`src/rtl/mult_pkg.sv`:
```
// Shared widths, state encoding and counter type for the 8-bit signed shift-add multiplier.
package mult_pkg;

    localparam int MULT_W = 8;
    localparam int N_ITER = 8;

    typedef enum logic [2:0] {
        IDLE,
        CLR,
        ADD,
        SHIFT,
        HOLD
    } state_t;

    typedef logic [2:0] cnt_t;

    localparam cnt_t LAST_ITER = cnt_t'(N_ITER - 1);

endpackage

```
`src/rtl/ripple_adder.sv`:
```
// 9-bit ripple-carry adder; x + y + z with carry-out.
module ripple_adder (
    input  logic [8:0] x,
    input  logic [8:0] y,
    input  logic       z,
    output logic [8:0] s,
    output logic       cout
);

    logic [9:0] c;

    always_comb begin
        c    = '0;
        s    = '0;
        c[0] = z;
        for (int i = 0; i < 9; i++) begin
            s[i]     = x[i] ^ y[i] ^ c[i];
            c[i + 1] = (x[i] & y[i]) | (c[i] & (x[i] ^ y[i]));
        end
    end

    assign cout = c[9];

endmodule

```
`src/rtl/multiplier_control.sv`:
```
// Sequencer and A/B/X/M registers for the 8-bit signed shift-add multiplier.
// The last iteration subtracts M because the multiplier's MSB carries negative weight.
module multiplier_control
    import mult_pkg::*;
(
    input  logic              Clk,
    input  logic              Reset,
    input  logic              Run,
    input  logic              ClearA_LoadB,
    input  logic [MULT_W-1:0] S,
    output logic [MULT_W-1:0] Aval,
    output logic [MULT_W-1:0] Bval,
    output logic              X,
    output logic              done
);

    state_t            state;
    state_t            state_next;
    logic [MULT_W-1:0] a_reg;
    logic [MULT_W-1:0] b_reg;
    logic [MULT_W-1:0] m_reg;
    logic              x_reg;
    cnt_t              cnt;

    logic              sub;
    logic [MULT_W:0]   add_x;
    logic [MULT_W:0]   add_y;
    logic              add_z;
    logic [MULT_W:0]   add_s;
    logic              adder_cout_unused;

    ripple_adder u_adder (
        .x    (add_x),
        .y    (add_y),
        .z    (add_z),
        .s    (add_s),
        .cout (adder_cout_unused)
    );

    always_comb begin
        state_next = state;
        sub        = (cnt == LAST_ITER);
        add_x      = {a_reg[MULT_W-1], a_reg};
        add_y      = {m_reg[MULT_W-1], m_reg} ^ {(MULT_W + 1){sub}};
        add_z      = sub;
        case (state)
            IDLE:    if (Run) state_next = CLR;
            CLR:     state_next = ADD;
            ADD:     state_next = SHIFT;
            SHIFT:   state_next = (cnt == LAST_ITER) ? HOLD : ADD;
            HOLD:    if (!Run) state_next = IDLE;
            default: state_next = IDLE;
        endcase
    end

    // done is decoded from the next state so it is a clean register aligned with HOLD.
    always_ff @(posedge Clk) begin
        if (Reset) begin
            state <= IDLE;
            a_reg <= '0;
            b_reg <= '0;
            m_reg <= '0;
            x_reg <= 1'b0;
            cnt   <= '0;
            done  <= 1'b0;
        end else begin
            state <= state_next;
            done  <= (state_next == HOLD);
            case (state)
                IDLE: begin
                    if (!Run && ClearA_LoadB) begin
                        a_reg <= '0;
                        x_reg <= 1'b0;
                        b_reg <= S;
                    end
                end
                CLR: begin
                    a_reg <= '0;
                    x_reg <= 1'b0;
                    m_reg <= S;
                    cnt   <= '0;
                end
                ADD: begin
                    if (b_reg[0]) {x_reg, a_reg} <= add_s;
                end
                SHIFT: begin
                    a_reg <= {x_reg, a_reg[MULT_W-1:1]};
                    b_reg <= {a_reg[0], b_reg[MULT_W-1:1]};
                    cnt   <= cnt + cnt_t'(1);
                end
                default: begin
                end
            endcase
        end
    end

    assign Aval = a_reg;
    assign Bval = b_reg;
    assign X    = x_reg;

endmodule
```
`config.mk`:
```
export PLATFORM = asap7
export DESIGN_NAME = multiplier_control
export DESIGN_NICKNAME = d
export VERILOG_FILES = /design/src/rtl/mult_pkg.sv /design/src/rtl/ripple_adder.sv /design/src/rtl/multiplier_control.sv
export SDC_FILE = /design/constraint.sdc
export NUM_CORES = 1
export LEC_CHECK = 0
export BUFFER_PORTS_ARGS = -buffer_cell BUFx2_ASAP7_75t_R
export CELL_PAD_IN_SITES_DETAIL_PLACEMENT = 1
export CELL_PAD_IN_SITES_GLOBAL_PLACEMENT = 1
export CORE_MARGIN = 0.75
export CORE_UTILIZATION = 41
export CORNER = TC
export CTS_CLUSTER_DIAMETER = 25
export CTS_CLUSTER_SIZE = 10
export DETAILED_ROUTE_END_ITERATION = 7
export PLACE_DENSITY_LB_ADDON = 0.1
export SETUP_SLACK_MARGIN = 10.0
export SYNTH_ARGS = -nofsm -noshare
export SYNTH_HDL_FRONTEND = slang
export SYNTH_SLANG_ARGS = --single-unit
```
`constraint.sdc`:
```
# times in ps, capacitances in fF
create_clock -name Clk -period 490 [get_ports Clk]
set_input_delay 24.5 -clock Clk [delete_from_list [all_inputs] [get_ports Clk]]
set_output_delay 24.5 -clock Clk [all_outputs]
set_load 10 [all_outputs]
```
# After elaboration in Yosys (flattened, before gate mapping)

Index checks and enable logic that the tools add are counted.

Word-level logic and storage cells: 82
Output and inout bits: 18
Register bits: 32
Input port bits: 12

Add/subtract/negate cells: 1
Reductions and logical operators: 10
Muxes and demuxes: 13
Bitwise gates (word level): 43
Equal/unequal tests: 8

Operators by type and width:

| cell                  | number |
|---|---|
| $pmux W8 S4           | 1 |
| $mux W8               | 3 |
| $xor A1 B1 Y1         | 18 |
| $and A1 B1 Y1         | 16 |
| $pmux W8 S2           | 1 |
| $pmux W3 S5           | 1 |
| $eq A3 B3 Y1 const B  | 3 |
| $mux W3               | 3 |
| $xor A9 B9 Y9         | 1 |
| $or A1 B1 Y1          | 8 |
| $eq A3 B2 Y1 const B  | 2 |
| $pmux W3 S2           | 1 |
| $reduce_and A3 Y1     | 2 |
| $ne A2 B2 Y1 const B  | 2 |
| $reduce_bool A2 Y1    | 2 |
| $reduce_bool A4 Y1    | 1 |
| $add A3 B1 Y3 const B | 1 |
| $eq A3 B1 Y1 const B  | 1 |
| $logic_not A3 Y1      | 1 |
| $pmux W1 S3           | 1 |
| $reduce_bool A3 Y1    | 1 |
| $mux W1               | 2 |
| $reduce_and A2 Y1     | 1 |
| $logic_and A1 B1 Y1   | 1 |
| $logic_not A1 Y1      | 1 |

# Logic depth before layout (Yosys ltp)

Gate-level depths: netlist of the first run.

Word-level depth: 22
Depth in mapped cells: 18
Depth with buffers taken out: 18

# By module

From an unflattened synthesis of the first run, not the netlist that was laid out.

Cell total of the unflattened synthesis: 234
Area total of the unflattened synthesis: 29.991 um^2

Modules (own cells, without submodules):

| module             | cells each | sequential area each (um^2) | area an instance (um^2) | instances |
|---|---|---|---|---|
| multiplier_control | 207        | 9.040                       | 26.842                  | 1 |
| ripple_adder       | 27         | 0.000                       | 3.149                   | 1 |

# Least setup slack after synthesis of the first run

No wires, ideal clock.

Path type: reg2reg
Start: reg cnt[0]
End: reg a_reg[7] (netlist: Aval[7])
Arrival time: 516.2 ps
Stages on the path, launching flop included: 19
Data required time: 469.9 ps
Buffers on the path: 1
Clock period less this slack: 536.3 ps
Library setup time: 20.1 ps
Setup slack: -46.3 ps
Cell sequence: DFFHQNx1 > OR3x1 > BUFx2 > XNOR2x2 > FAx1 > INVx1 > FAx1 > INVx1 > FAx1 > INVx1 > FAx1 > INVx1 > FAx1 > FAx1 > FAx1 > AND2x2 > AO21x1 > AND4x1 > AO21x1

Cells in the longest elaborated chain, start to end: 20
Elaborated cells between the ends (all ways): 34
Those cells by class: eq/ne: 1; mux: 2; bitwise: 31

RTL lines:

| what                   | RTL line                 | text |
|---|---|---|
| from (decl)            | multiplier_control.sv:23 | `cnt_t cnt;` |
| from (signal assigned) | multiplier_control.sv:89 | `cnt <= cnt + cnt_t'(1);` |
| $eq A3 B3 Y1 (*)       | multiplier_control.sv:42 | `sub = (cnt == LAST_ITER);` |
| $xor A9 B9 Y9          | multiplier_control.sv:44 | `add_y = {m_reg[MULT_W-1], m_reg} ^ {(MULT_W + 1){sub}};` |
| $xor A1 B1 Y1          | ripple_adder.sv:18       | `c[i + 1] = (x[i] & y[i]) \| (c[i] & (x[i] ^ y[i]));` |
| $and A1 B1 Y1          | ripple_adder.sv:18       |  |
| $or A1 B1 Y1           | ripple_adder.sv:18       |  |
| $and A1 B1 Y1          | ripple_adder.sv:18       |  |
| $or A1 B1 Y1           | ripple_adder.sv:18       |  |
| $and A1 B1 Y1          | ripple_adder.sv:18       |  |
| [4 not listed]         | n/a                      |  |
| $or A1 B1 Y1           | ripple_adder.sv:18       |  |
| $and A1 B1 Y1          | ripple_adder.sv:18       |  |
| $or A1 B1 Y1           | ripple_adder.sv:18       |  |
| $and A1 B1 Y1          | ripple_adder.sv:18       |  |
| $or A1 B1 Y1           | ripple_adder.sv:18       |  |
| $xor A1 B1 Y1 (*)      | ripple_adder.sv:17       | `s[i] = x[i] ^ y[i] ^ c[i];` |
| $mux W8 (*)            | multiplier_control.sv:84 | `if (b_reg[0]) {x_reg, a_reg} <= add_s;` |
| $pmux W8 S4 (*)        | multiplier_control.sv:69 | `case (state)` |
| to (signal assigned)   | multiplier_control.sv:84 |  |
| to (signal assigned)   | multiplier_control.sv:87 | `a_reg <= {x_reg, a_reg[MULT_W-1:1]};` |
| to (decl)              | multiplier_control.sv:19 | `logic [MULT_W-1:0] a_reg;` |

Every way passes the cells marked *; elsewhere a longest branch is shown, timed or not. The select of a mux whose other input is x is not followed.
A chain may end at the register's enable or synchronous reset.

# Worst setup path in the final report of the first run

Ends and elaborated chain as after synthesis.

==> metrics.csv, run 1 <==
stage,metric,value,unit
clock_tree,clk_latency,51,ps
drt,wl_m4,25,µm
drt,drtIter0Drc,28,
hold_path,hold-path-endpoint,state[0],
grt,grt_use_m2,17.5,%
floorplan,die_x,9.75,µm
yosys,synth_cells,216,
setup_path,r2r.worst_path.cells,17,
final_layout,mostFrequentLayoutCell,BUFx2,
setup_path,crit_type,reg2reg,
clock_tree,clock_tree.root_cell,BUFx2,
sta,period_share,100,%
yosys,synth.distinct_cells,37,
setup_path,critPathMaxFanout,3,
setup_path,worstPathRequired,530,ps
final_layout,syn_to_final_growth,16.0,%
sta,finalSetupViolCount,1,
yosys,synth_flop_cell,DFFHQNx1,
floorplan,num_io_pins,30,
setup_path,rr_startpoint,cnt[0],
floorplan,core,66.5,µm²
yosys,avgSynthCellArea,0.129,µm²
clock_tree,cts.path.max_buffers,2,
clock_tree,htreeDepth,2,
sta,worst_hold_slack,6.43,ps
drt,postRouteWirelength,561,µm
setup_path,r2r_end,Aval[7],
grt,grtUsagem4,2.41,%
hold_path,whs_path_depth,2,
setup_path,reg2reg_slack,-2,ps
drt,drt_pass1_iterations,2,
final_layout,layout_common_cells,"44 x BUFx2, 31 x DFFHQNx1, 28 x INVx1, 19 x AO21x1, 19 x OA211x2",
job,drv_cap,0,
clock_tree,cts_buffers,5,
floorplan,fp.dieH,9.75,µm
final_layout,fin_util,48.7,%
sta,max_freq,2030,MHz
sta,max-slew-margin-rel,58.1,%
sta,slew_violations,0,
power,p_leak,29.7,nW
grt,grt.overflow.total,0,
sta,fin_crit,492,ps
sta,fin_ws,-1.53,ps
sta,skew,4.01,ps
final_layout,nets,277,
power,power_density,5560,nW/µm²
clock_tree,path_clk_slew,31,ps
hold_path,min_path_type,in2reg,
drt,wl_m2,248,µm
grt,grt_max_degree,27,
clock_tree,cts_sinks,31,
grt,groute.usage.overall,7.52,%
power,total_power,180,µW
setup_path,cp_data_arrival_time,532,ps
setup_path,cp-start-kind,register,
sta,worst_pin_slew,134,ps
grt,grt_pass1_vias,1912,
drt,vias_per_cell,6.23,
status,violations,negative setup slack,
yosys,syn_nets,235,
status,outcome,"complete, but fails checks",
yosys,postSynthRegisterBits,31,
drt,wl_m3,275,µm
clock_tree,cts_repair_resize_count,0,
grt,globalRoutem3Util,14.7,%
grt,grt_pass1_wl,924,µm
floorplan,die-area,95.0,µm²
yosys,ys_seq_area_share,32.4,%
final_layout,drive_gt1_share,42.9,%
grt,grt.busiest_layer,M2,
placed_design,port_buffers,29,
sta,finalHoldViolations,0,
yosys,synthArstFlopShare,0,%
placed_design,hpwl,407,µm
yosys,synth_area,27.9,µm²
floorplan,num_rows,30,
drt,vias,1988,
final_layout,antenna_cells,0,
floorplan,start_util,42.0,%
placed_design,pre_cts_ws,-12.5,ps
drt,drcViolationCount,0,
drt,post_drt_wl_per_cell,1.76,µm
clock_tree,tritoncts,done,
yosys,ys_warn_count,1,
power,ir_drop,0.999,mV
placed_design,place_congestion,0.536,
hold_path,worstHoldStart,Run,
drt,drt.antenna.violating_nets,0,
setup_path,crit_path_end_kind,register,
sta,rsz0062_at_grt,yes,
## per-layer routing
metal | share of wire [%] | vias to the layer above
M3 | 49 | 65
M5 | 2.0 | 0
M4 | 4.5 | 15
M1 | - | 802
M7 | 0 | -
M6 | 0 | 0
M2 | 44 | 1106
## critical path: stages (launching register included)
cell and delay [ps]:
DFFHQNx1 57, OR3x1 39, XNOR2x2 32, FAx1 23
INVx1 17, FAx1 22, INVx1 18, FAx1 23
INVx1 18, FAx1 23, INVx1 18, FAx1 30
FAx1 33, FAx1 41, AND2x2 24, AO21x1 15
AND4x1 30, AO21x1 17
## final cells by class
cell class	count	area, µm²
repair buffers	50	3.83
clock buffers	8	0.714
flip-flops and latches	31	9.04
multi-input cells	139	15.5
well taps	60	1.75
fillers	462	34.1
inverters	31	1.50
## worst max-delay path by stage
stage	start	endpoint
final	cnt[0]	Aval[7]
after global routing	cnt[0]	Aval[7]
after CTS	cnt[0]	Aval[7]
after detailed placement	cnt[1]	Aval[7]
after global placement	cnt[2]	Aval[7]
after floorplan	cnt[0]	Aval[7]
## synth_stat cells (all sizes together), types with 7 or more instances
master | instances | area (µm²)
AND2 | 10 | 0.875
INV | 31 | 1.50
FA | 7 | 1.43
AO21 | 23 | 2.07
AND3 | 11 | 0.977
NOR2 | 12 | 1.17
OA211 | 19 | 2.22
DFFHQN | 31 | 9.04
BUF | 15 | 1.82
NAND2 | 14 | 1.22
AND4 | 8 | 0.816
## power by group
group | total (mW) | switching, mW | internal [mW]
combinational | 0.0469 | 0.0264 | 0.0205
sequential | 0.0839 | 0.00346 | 0.0804
clock | 0.0492 | 0.0263 | 0.0229
## stage by stage
step	TNS, ps	instance area (µm²)	instances
detailed placement	-12.5	30.9	301
global placement	-9.88	30.9	301
global route	-23.3	32.4	319
floorplan	-38.0	28.0	216
CTS	-10.2	31.9	313
finish	-1.53	32.4	319
## logic make-up after synthesis
family / synth area share (%)
AND/OR/NAND/NOR: 21.2
AO/OA/AOI/OAI: 25.3
buffers and inverters: 11.9
flip-flops: 32.4
XOR/XNOR: 4.03
adder cells (fa/ha/maj): 5.12
## what timing repair did
action / in CTS / in global routing
setup buffers: 2 / 0
hold buffers: 2 / 6
endpoints found under the hold margin: 2 / 6
setup endpoints to repair: 1 / 2
pin swaps: 4 / 1
(Power assumes the default switching activity.)
==> run 2, diff against run 1 <==
REMOVE_ABC_BUFFERS = 1   (was default)
==> metrics.csv, run 2 (synthesized netlist as in run 1, its figures left out) <==
stage,metric,value,unit,change
drt,vias_per_cell,6.36,,+2.0%
drt,wl_m2,238,µm,-4.0%
grt,grt.overflow.total,0,,unchanged
grt,grt_pass1_vias,2112,,+10%
setup_path,cp_data_arrival_time,553,ps,+21 ps
power,ir_drop,1.56,mV,+56%
clock_tree,cts_buffers,5,,unchanged
sta,max_freq,1960,MHz,-3.8%
setup_path,cpMostUsedCell,FAx1,,
status,violations,negative setup slack,,
clock_tree,path_clk_slew,35,ps,+4 ps
final_layout,layout_common_cells,"42 x BUFx2, 31 x DFFHQNx1, 28 x INVx1, 19 x AO21x1, 19 x OA211x2",,
job,drv_cap,0,,unchanged
placed_design,port_buffers,29,,unchanged
power,p_clk_share,40.6,%,+13 points
status,outcome,"complete, but fails checks",,
setup_path,critical-path-slowest-cell,DFFHQNx1,,
power,p_leak,31.1,nW,+4.5%
grt,grt_pass1_wl,970,µm,+5.0%
drt,wl_m3,291,µm,+5.8%
grt,groute.usage.overall,7.91,%,+0.39 points
sta,skew,4.47,ps,+0.457 ps
setup_path,crit_path_end_kind,register,,
clock_tree,clock_tree.root_cell,BUFx2,,
floorplan,die-area,95.0,µm²,unchanged
clock_tree,tritoncts,done,,
power,power_frac_comb,21.2,%,-4.9 points
final_layout,nets,277,,unchanged
drt,drt_pass1_iterations,4,,+2
setup_path,critPathMaxFanout,4,,+1
sta,worst_pin_slew,139,ps,+4.72 ps
power,total_power,220,µW,+22%
drt,drcViolationCount,0,,unchanged
sta,worst_hold_slack,5.36,ps,-1.07 ps
clock_tree,cts.path.max_buffers,2,,unchanged
drt,post_drt_wl_per_cell,1.82,µm,+3.2%
placed_design,place_congestion,0.571,,+6.5%
sta,finalSetupViolCount,1,,unchanged
power,p_int,160,µW,+29%
floorplan,num_rows,30,,unchanged
final_layout,drive_gt1_share,42.9,%,unchanged
setup_path,crit_buf_inv,4,,unchanged
power,sw_frac_of_total,27.3,%,-3.8 points
power,power_switching,60.2,µW,+7.2%
sta,max-slew-margin-rel,56.6,%,-1.5 points
setup_path,worstPathRequired,532,ps,about the same
setup_path,r2r_end,Aval[7],,
sta,rsz0062_at_grt,yes,,
clock_tree,htreeDepth,2,,unchanged
power,power_density,6650,nW/µm²,+20%
setup_path,cp_top_family,adder cells,,
final_layout,antenna_cells,0,,unchanged
drt,drt.antenna.violating_nets,0,,unchanged
floorplan,fp.dieH,9.75,µm,unchanged
floorplan,die_x,9.75,µm,unchanged
hold_path,min_path_type,in2reg,,
clock_tree,clk_latency,53,ps,+2 ps
floorplan,start_util,42.0,%,unchanged
setup_path,cpPeakStageDelay,60,ps,+3 ps
setup_path,crit_start,cnt[0],,
power,p_seq_share,38.1,%,-8.5 points
drt,vias,2028,,+2.0%
floorplan,num_io_pins,30,,unchanged
final_layout,syn_to_final_growth,18.7,%,
sta,slew_violations,0,,unchanged
setup_path,reg2reg_slack,-21,ps,-20 ps
clock_tree,cts_sinks,31,,unchanged
setup_path,cp-endpoint,Aval[7],,
drt,postRouteWirelength,579,µm,+3.2%
final_layout,mostFrequentLayoutCell,BUFx2,,
drt,drtIter0Drc,50,,+79%
floorplan,core,66.5,µm²,unchanged
setup_path,crit_chain,"OR3x1, XNOR2x2, FAx1, INVx1, FAx1, INVx1, FAx1, INVx1, FAx1, INVx1, FAx1, FAx1, FAx1, AND2x2, AO21x1, AND4x1, AO21x1",,
setup_path,rr_startpoint,cnt[0],,
setup_path,crit_cells,17,,unchanged
drt,wl_m4,38,µm,+52%
setup_path,cp-start-kind,register,,
placed_design,hpwl,418,µm,+2.6%
sta,fin_crit,511,ps,+19.6 ps
sta,finalHoldViolations,0,,unchanged
sta,period_share,104,%,+4.0 points
setup_path,crit_type,reg2reg,,
setup_path,r2r.worst_path.cells,17,,unchanged
sta,fin_ws,-21.1,ps,-19.6 ps
grt,grt_max_degree,21,,-22%
## run 2: changes by cell type in the layout (fill, tap and decap cells not counted)
cell / delta
BUFx24: +2
BUFx2: -2
## run 2: power by group through the flow
stage / combinational, mW / clock, mW / sequential [mW]
6_report: 0.0468 / 0.0894 / 0.0839
5_1_grt: 0.0491 / 0.0921 / 0.0842
4_1_cts: 0.0469 / 0.0896 / 0.0839
3_5_place_dp: 0.0456 / 0 / 0.0873
3_3_place_gp: 0.0455 / 0 / 0.0873
2_1_floorplan: 0.0348 / 0 / 0.0879
## run 2: what timing repair did
action,in CTS,in global routing
hold buffers,8,0
pin swaps,1,2
gates resized for setup,0,0
endpoints found under the hold margin,8,0
cloned,0,0
setup buffers,0,1
setup endpoints to repair,2,2
## run 2: worst min path at each step
| stage | startpoint | endpoint | slack [ps] | depth (start not counted) |
|---|---|---|---|---|
| 4_1_cts | Run | state[0] | 4 | 2 |
| 2_1_floorplan | Reset | Bval[0] | 20 | 1 |
| 3_3_place_gp | S[1] | Bval[1] | 61 | 3 |
| 6_report | Run | state[0] | 5 | 2 |
| 5_1_grt | Run | state[0] | 2 | 2 |
| 3_5_place_dp | S[0] | Bval[0] | 60 | 3 |
## run 2: final cells by class
cell class,instances,area [µm²]
Clock buffer,8,1.44
Sequential cell,31,9.04
Fill cell,472,33.4
Tap cell,60,1.75
Timing Repair Buffer,50,3.83
Inverter,31,1.50
Multi-Input combinational cell,139,15.5
## run 2: layer usage
layer / part of all wire, % / global-route usage, %
M5: 1.9 / 1.94
M6: 0 / 0
M4: 6.6 / 2.49
M7: 0 / 0
M3: 50 / 15.9
M2: 41 / 17.8
## run 2: worst register-to-register path, stage delays in order, from the launching register on
cell      delay, ps
DFFHQNx1         60
OR3x1            42
XNOR2x2          34
FAx1             25
INVx1            18
FAx1             25
INVx1            19
FAx1             25
INVx1            18
FAx1             23
INVx1            18
FAx1             30
FAx1             33
FAx1             44
AND2x2           27
AO21x1           15
AND4x1           30
AO21x1           16
## run 2: per-stage QoR
step	worst slack [ps]	utilization, %	cell area, µm²	std cells	setup TNS [ps]
detailed placement	-24.6	46.6	31.0	302	-24.6
floorplan	-50.2	-	26.1	201	-68.7
global route	-45.0	49.8	33.1	319	-54.6
global placement	-14.0	46.6	31.0	302	-14.0
CTS	-20.9	49.6	33.0	318	-20.9
finish	-21.1	49.8	33.1	319	-21.1
==> run 3, diff against run 2 <==
PLACE_DENSITY = 0.77   (was default)
PLACE_DENSITY_LB_ADDON = default   (was 0.1)
clock period = 440 ps   (was 490 ps; I/O delays follow)
==> metrics.csv, run 3 (synthesized netlist as in run 1, its figures left out) <==
stage,metric,value,unit,change
drt,drt_pass1_iterations,2,,-2
setup_path,critPathMaxFanout,3,,-1
sta,skew,3.99,ps,-0.476 ps
clock_tree,tritoncts,done,,
setup_path,crit_type,reg2reg,,
final_layout,layout_common_cells,"42 x BUFx2, 31 x DFFHQNx1, 28 x INVx1, 19 x AO21x1, 19 x OA211x2",,
final_layout,multi_input_area,15.5,µm²,unchanged
grt,grt_pass1_wl,896,µm,-7.6%
clock_tree,htreeDepth,2,,unchanged
sta,slew_violations,0,,unchanged
final_layout,regArea,9.04,µm²,unchanged
final_layout,final_cell_count_no_fill,318,,-0.31%
placed_design,dp.cells,301,,-0.33%
floorplan,num_io_pins,30,,unchanged
power,p_leak,29.8,nW,-4.3%
drt,vias,1964,,-3.2%
sta,finalSetupViolCount,3,,+2
floorplan,die_x,9.75,µm,unchanged
placed_design,place_congestion,0.548,,-4.0%
placed_design,port_buffers,29,,unchanged
power,p_clk_share,26.9,%,-14 points
sta,fin_ws,-58.3,ps,-37.2 ps
clock_tree,cts_buffers,5,,unchanged
clock_tree,clock_tree.root_cell,BUFx2,,
hold_path,min_path_type,in2reg,,
setup_path,cp_data_arrival_time,538,ps,-15 ps
final_layout,fillerInstances,477,,+1.1%
grt,grt_max_degree,24,,+14%
floorplan,core,66.5,µm²,unchanged
final_layout,mostFrequentLayoutCell,BUFx2,,
status,violations,negative setup slack,,
final_layout,nets,277,,unchanged
clock_tree,cts_sinks,31,,unchanged
power,sw_frac_of_total,30.8,%,+3.5 points
floorplan,num_rows,30,,unchanged
drt,drt.antenna.violating_nets,0,,unchanged
job,drv_cap,0,,unchanged
placed_design,hpwl,392,µm,-6.1%
sta,max_freq,2010,MHz,+2.6%
final_layout,syn_to_final_growth,15.9,%,
clock_tree,cts.path.max_buffers,2,,unchanged
sta,rsz0062_at_grt,yes,,
drt,vias_per_cell,6.18,,-2.9%
clock_tree,cts_repair_resize_count,0,,unchanged
floorplan,fp.dieH,9.75,µm,unchanged
power,p_seq_share,47.5,%,+9.4 points
sta,worst_pin_slew,148,ps,+9.58 ps
clock_tree,clk_latency,50,ps,-2 ps
setup_path,worstPathRequired,479,ps,-53 ps
final_layout,antenna_cells,0,,unchanged
power,p_int,138,µW,-14%
sta,period_share,113,%,+8.9 points
power,total_power,199,µW,-9.5%
sta,max-slew-margin-rel,53.6,%,-3.0 points
power,power_switching,61.4,µW,+2.0%
power,power_frac_comb,25.6,%,+4.4 points
drt,postRouteWirelength,535,µm,-7.6%
setup_path,crit_path_end_kind,register,,
grt,grt.overflow.total,0,,unchanged
final_layout,fin_util,48.6,%,-1.1 points
sta,finalHoldViolations,0,,unchanged
floorplan,start_util,42.0,%,unchanged
grt,grt_pass1_vias,2009,,-4.9%
floorplan,die-area,95.0,µm²,unchanged
clock_tree,path_clk_slew,30,ps,-6 ps
drt,post_drt_wl_per_cell,1.68,µm,-7.3%
power,ir_drop,1.36,mV,-13%
final_layout,drive_gt1_share,42.6,%,-0.22 points
power,power_density,6160,nW/µm²,-7.4%
drt,drcViolationCount,0,,unchanged
status,outcome,"complete, but fails checks",,
grt,groute.usage.overall,7.28,%,-0.63 points
drt,drtIter0Drc,45,,-10%
sta,fin_crit,498,ps,-12.8 ps
setup_path,cp-start-kind,register,,
-- run 3: timing repair --
| item | CTS | global route |
|---|---|---|
| setup buffers | 0 | 2 |
| endpoints found under the hold margin | 7 | 1 |
| pin swaps | 3 | 0 |
| setup endpoints to repair | 4 | 4 |
| hold buffers | 7 | 1 |
-- run 3: area by class of cell --
cell class / instances / share of cell area, %
timing repair buffer: 50 / 11.9
multi-input combinational: 139 / 48.0
sequential: 31 / 28.0
clock buffer: 7 / 2.12
tap: 60 / 5.41
inverter: 31 / 4.64
-- run 3: worst max-delay path, stage by stage (launching register included) --
cell	delay, ps
DFFHQNx1	57
OR3x1	39
XNOR2x2	32
FAx1	24
INVx1	18
FAx1	23
INVx1	18
FAx1	22
INVx1	18
FAx1	22
INVx1	18
FAx1	30
FAx1	34
FAx1	43
AND2x2	26
AO21x1	16
AND4x1	31
AO21x1	17
-- run 3: per-layer routing --
layer | GRT usage, % | part of all wire [%] | routed length, µm
M2 | 16.2 | 44 | 234
M3 | 15.0 | 49 | 264
M4 | 2.41 | 5.4 | 29
M5 | 1.59 | 1.3 | 7
M6 | 0 | 0 | 0
M7 | 0 | 0 | 0
-- run 3: power by group through the flow --
stage / registers, mW / logic, mW / clock network, mW
global placement: 0.0983 / 0.0493 / 0
detailed placement: 0.0983 / 0.0495 / 0
global route: 0.0950 / 0.0535 / 0.0573
CTS: 0.0947 / 0.0508 / 0.0548
floorplan: 0.0979 / 0.0387 / 0
finish: 0.0946 / 0.0510 / 0.0535
-- run 3: path summary, 6_finish.rpt --
| check | slack (ps) | cells after the start | end | startpoint |
|---|---|---|---|---|
| setup / recovery | -58 | 17 | Aval[7] | cnt[0] |
| hold / removal | 6 | 2 | state[0] | Run |
| setup reg to reg | -58 | 17 | Aval[7] | cnt[0] |
| hold reg to reg | 69 | 2 | Bval[3] | Bval[3] |
-- run 3: stage by stage --
| step | setup TNS, ps | hold slack (ps) | instance area (µm²) | worst slack, ps |
|---|---|---|---|---|
| 2_1_floorplan | -232 | 17.7 | 26.1 | -100 |
| 3_3_place_gp | -98.8 | 57.2 | 30.9 | -59.9 |
| 3_5_place_dp | -122 | 57.8 | 30.9 | -69.8 |
| 4_1_cts | -95.8 | 0.183 | 32.1 | -61.0 |
| 5_1_grt | -153 | 2.82 | 32.3 | -79.0 |
| 6_report | -88.1 | 6.49 | 32.3 | -58.3 |
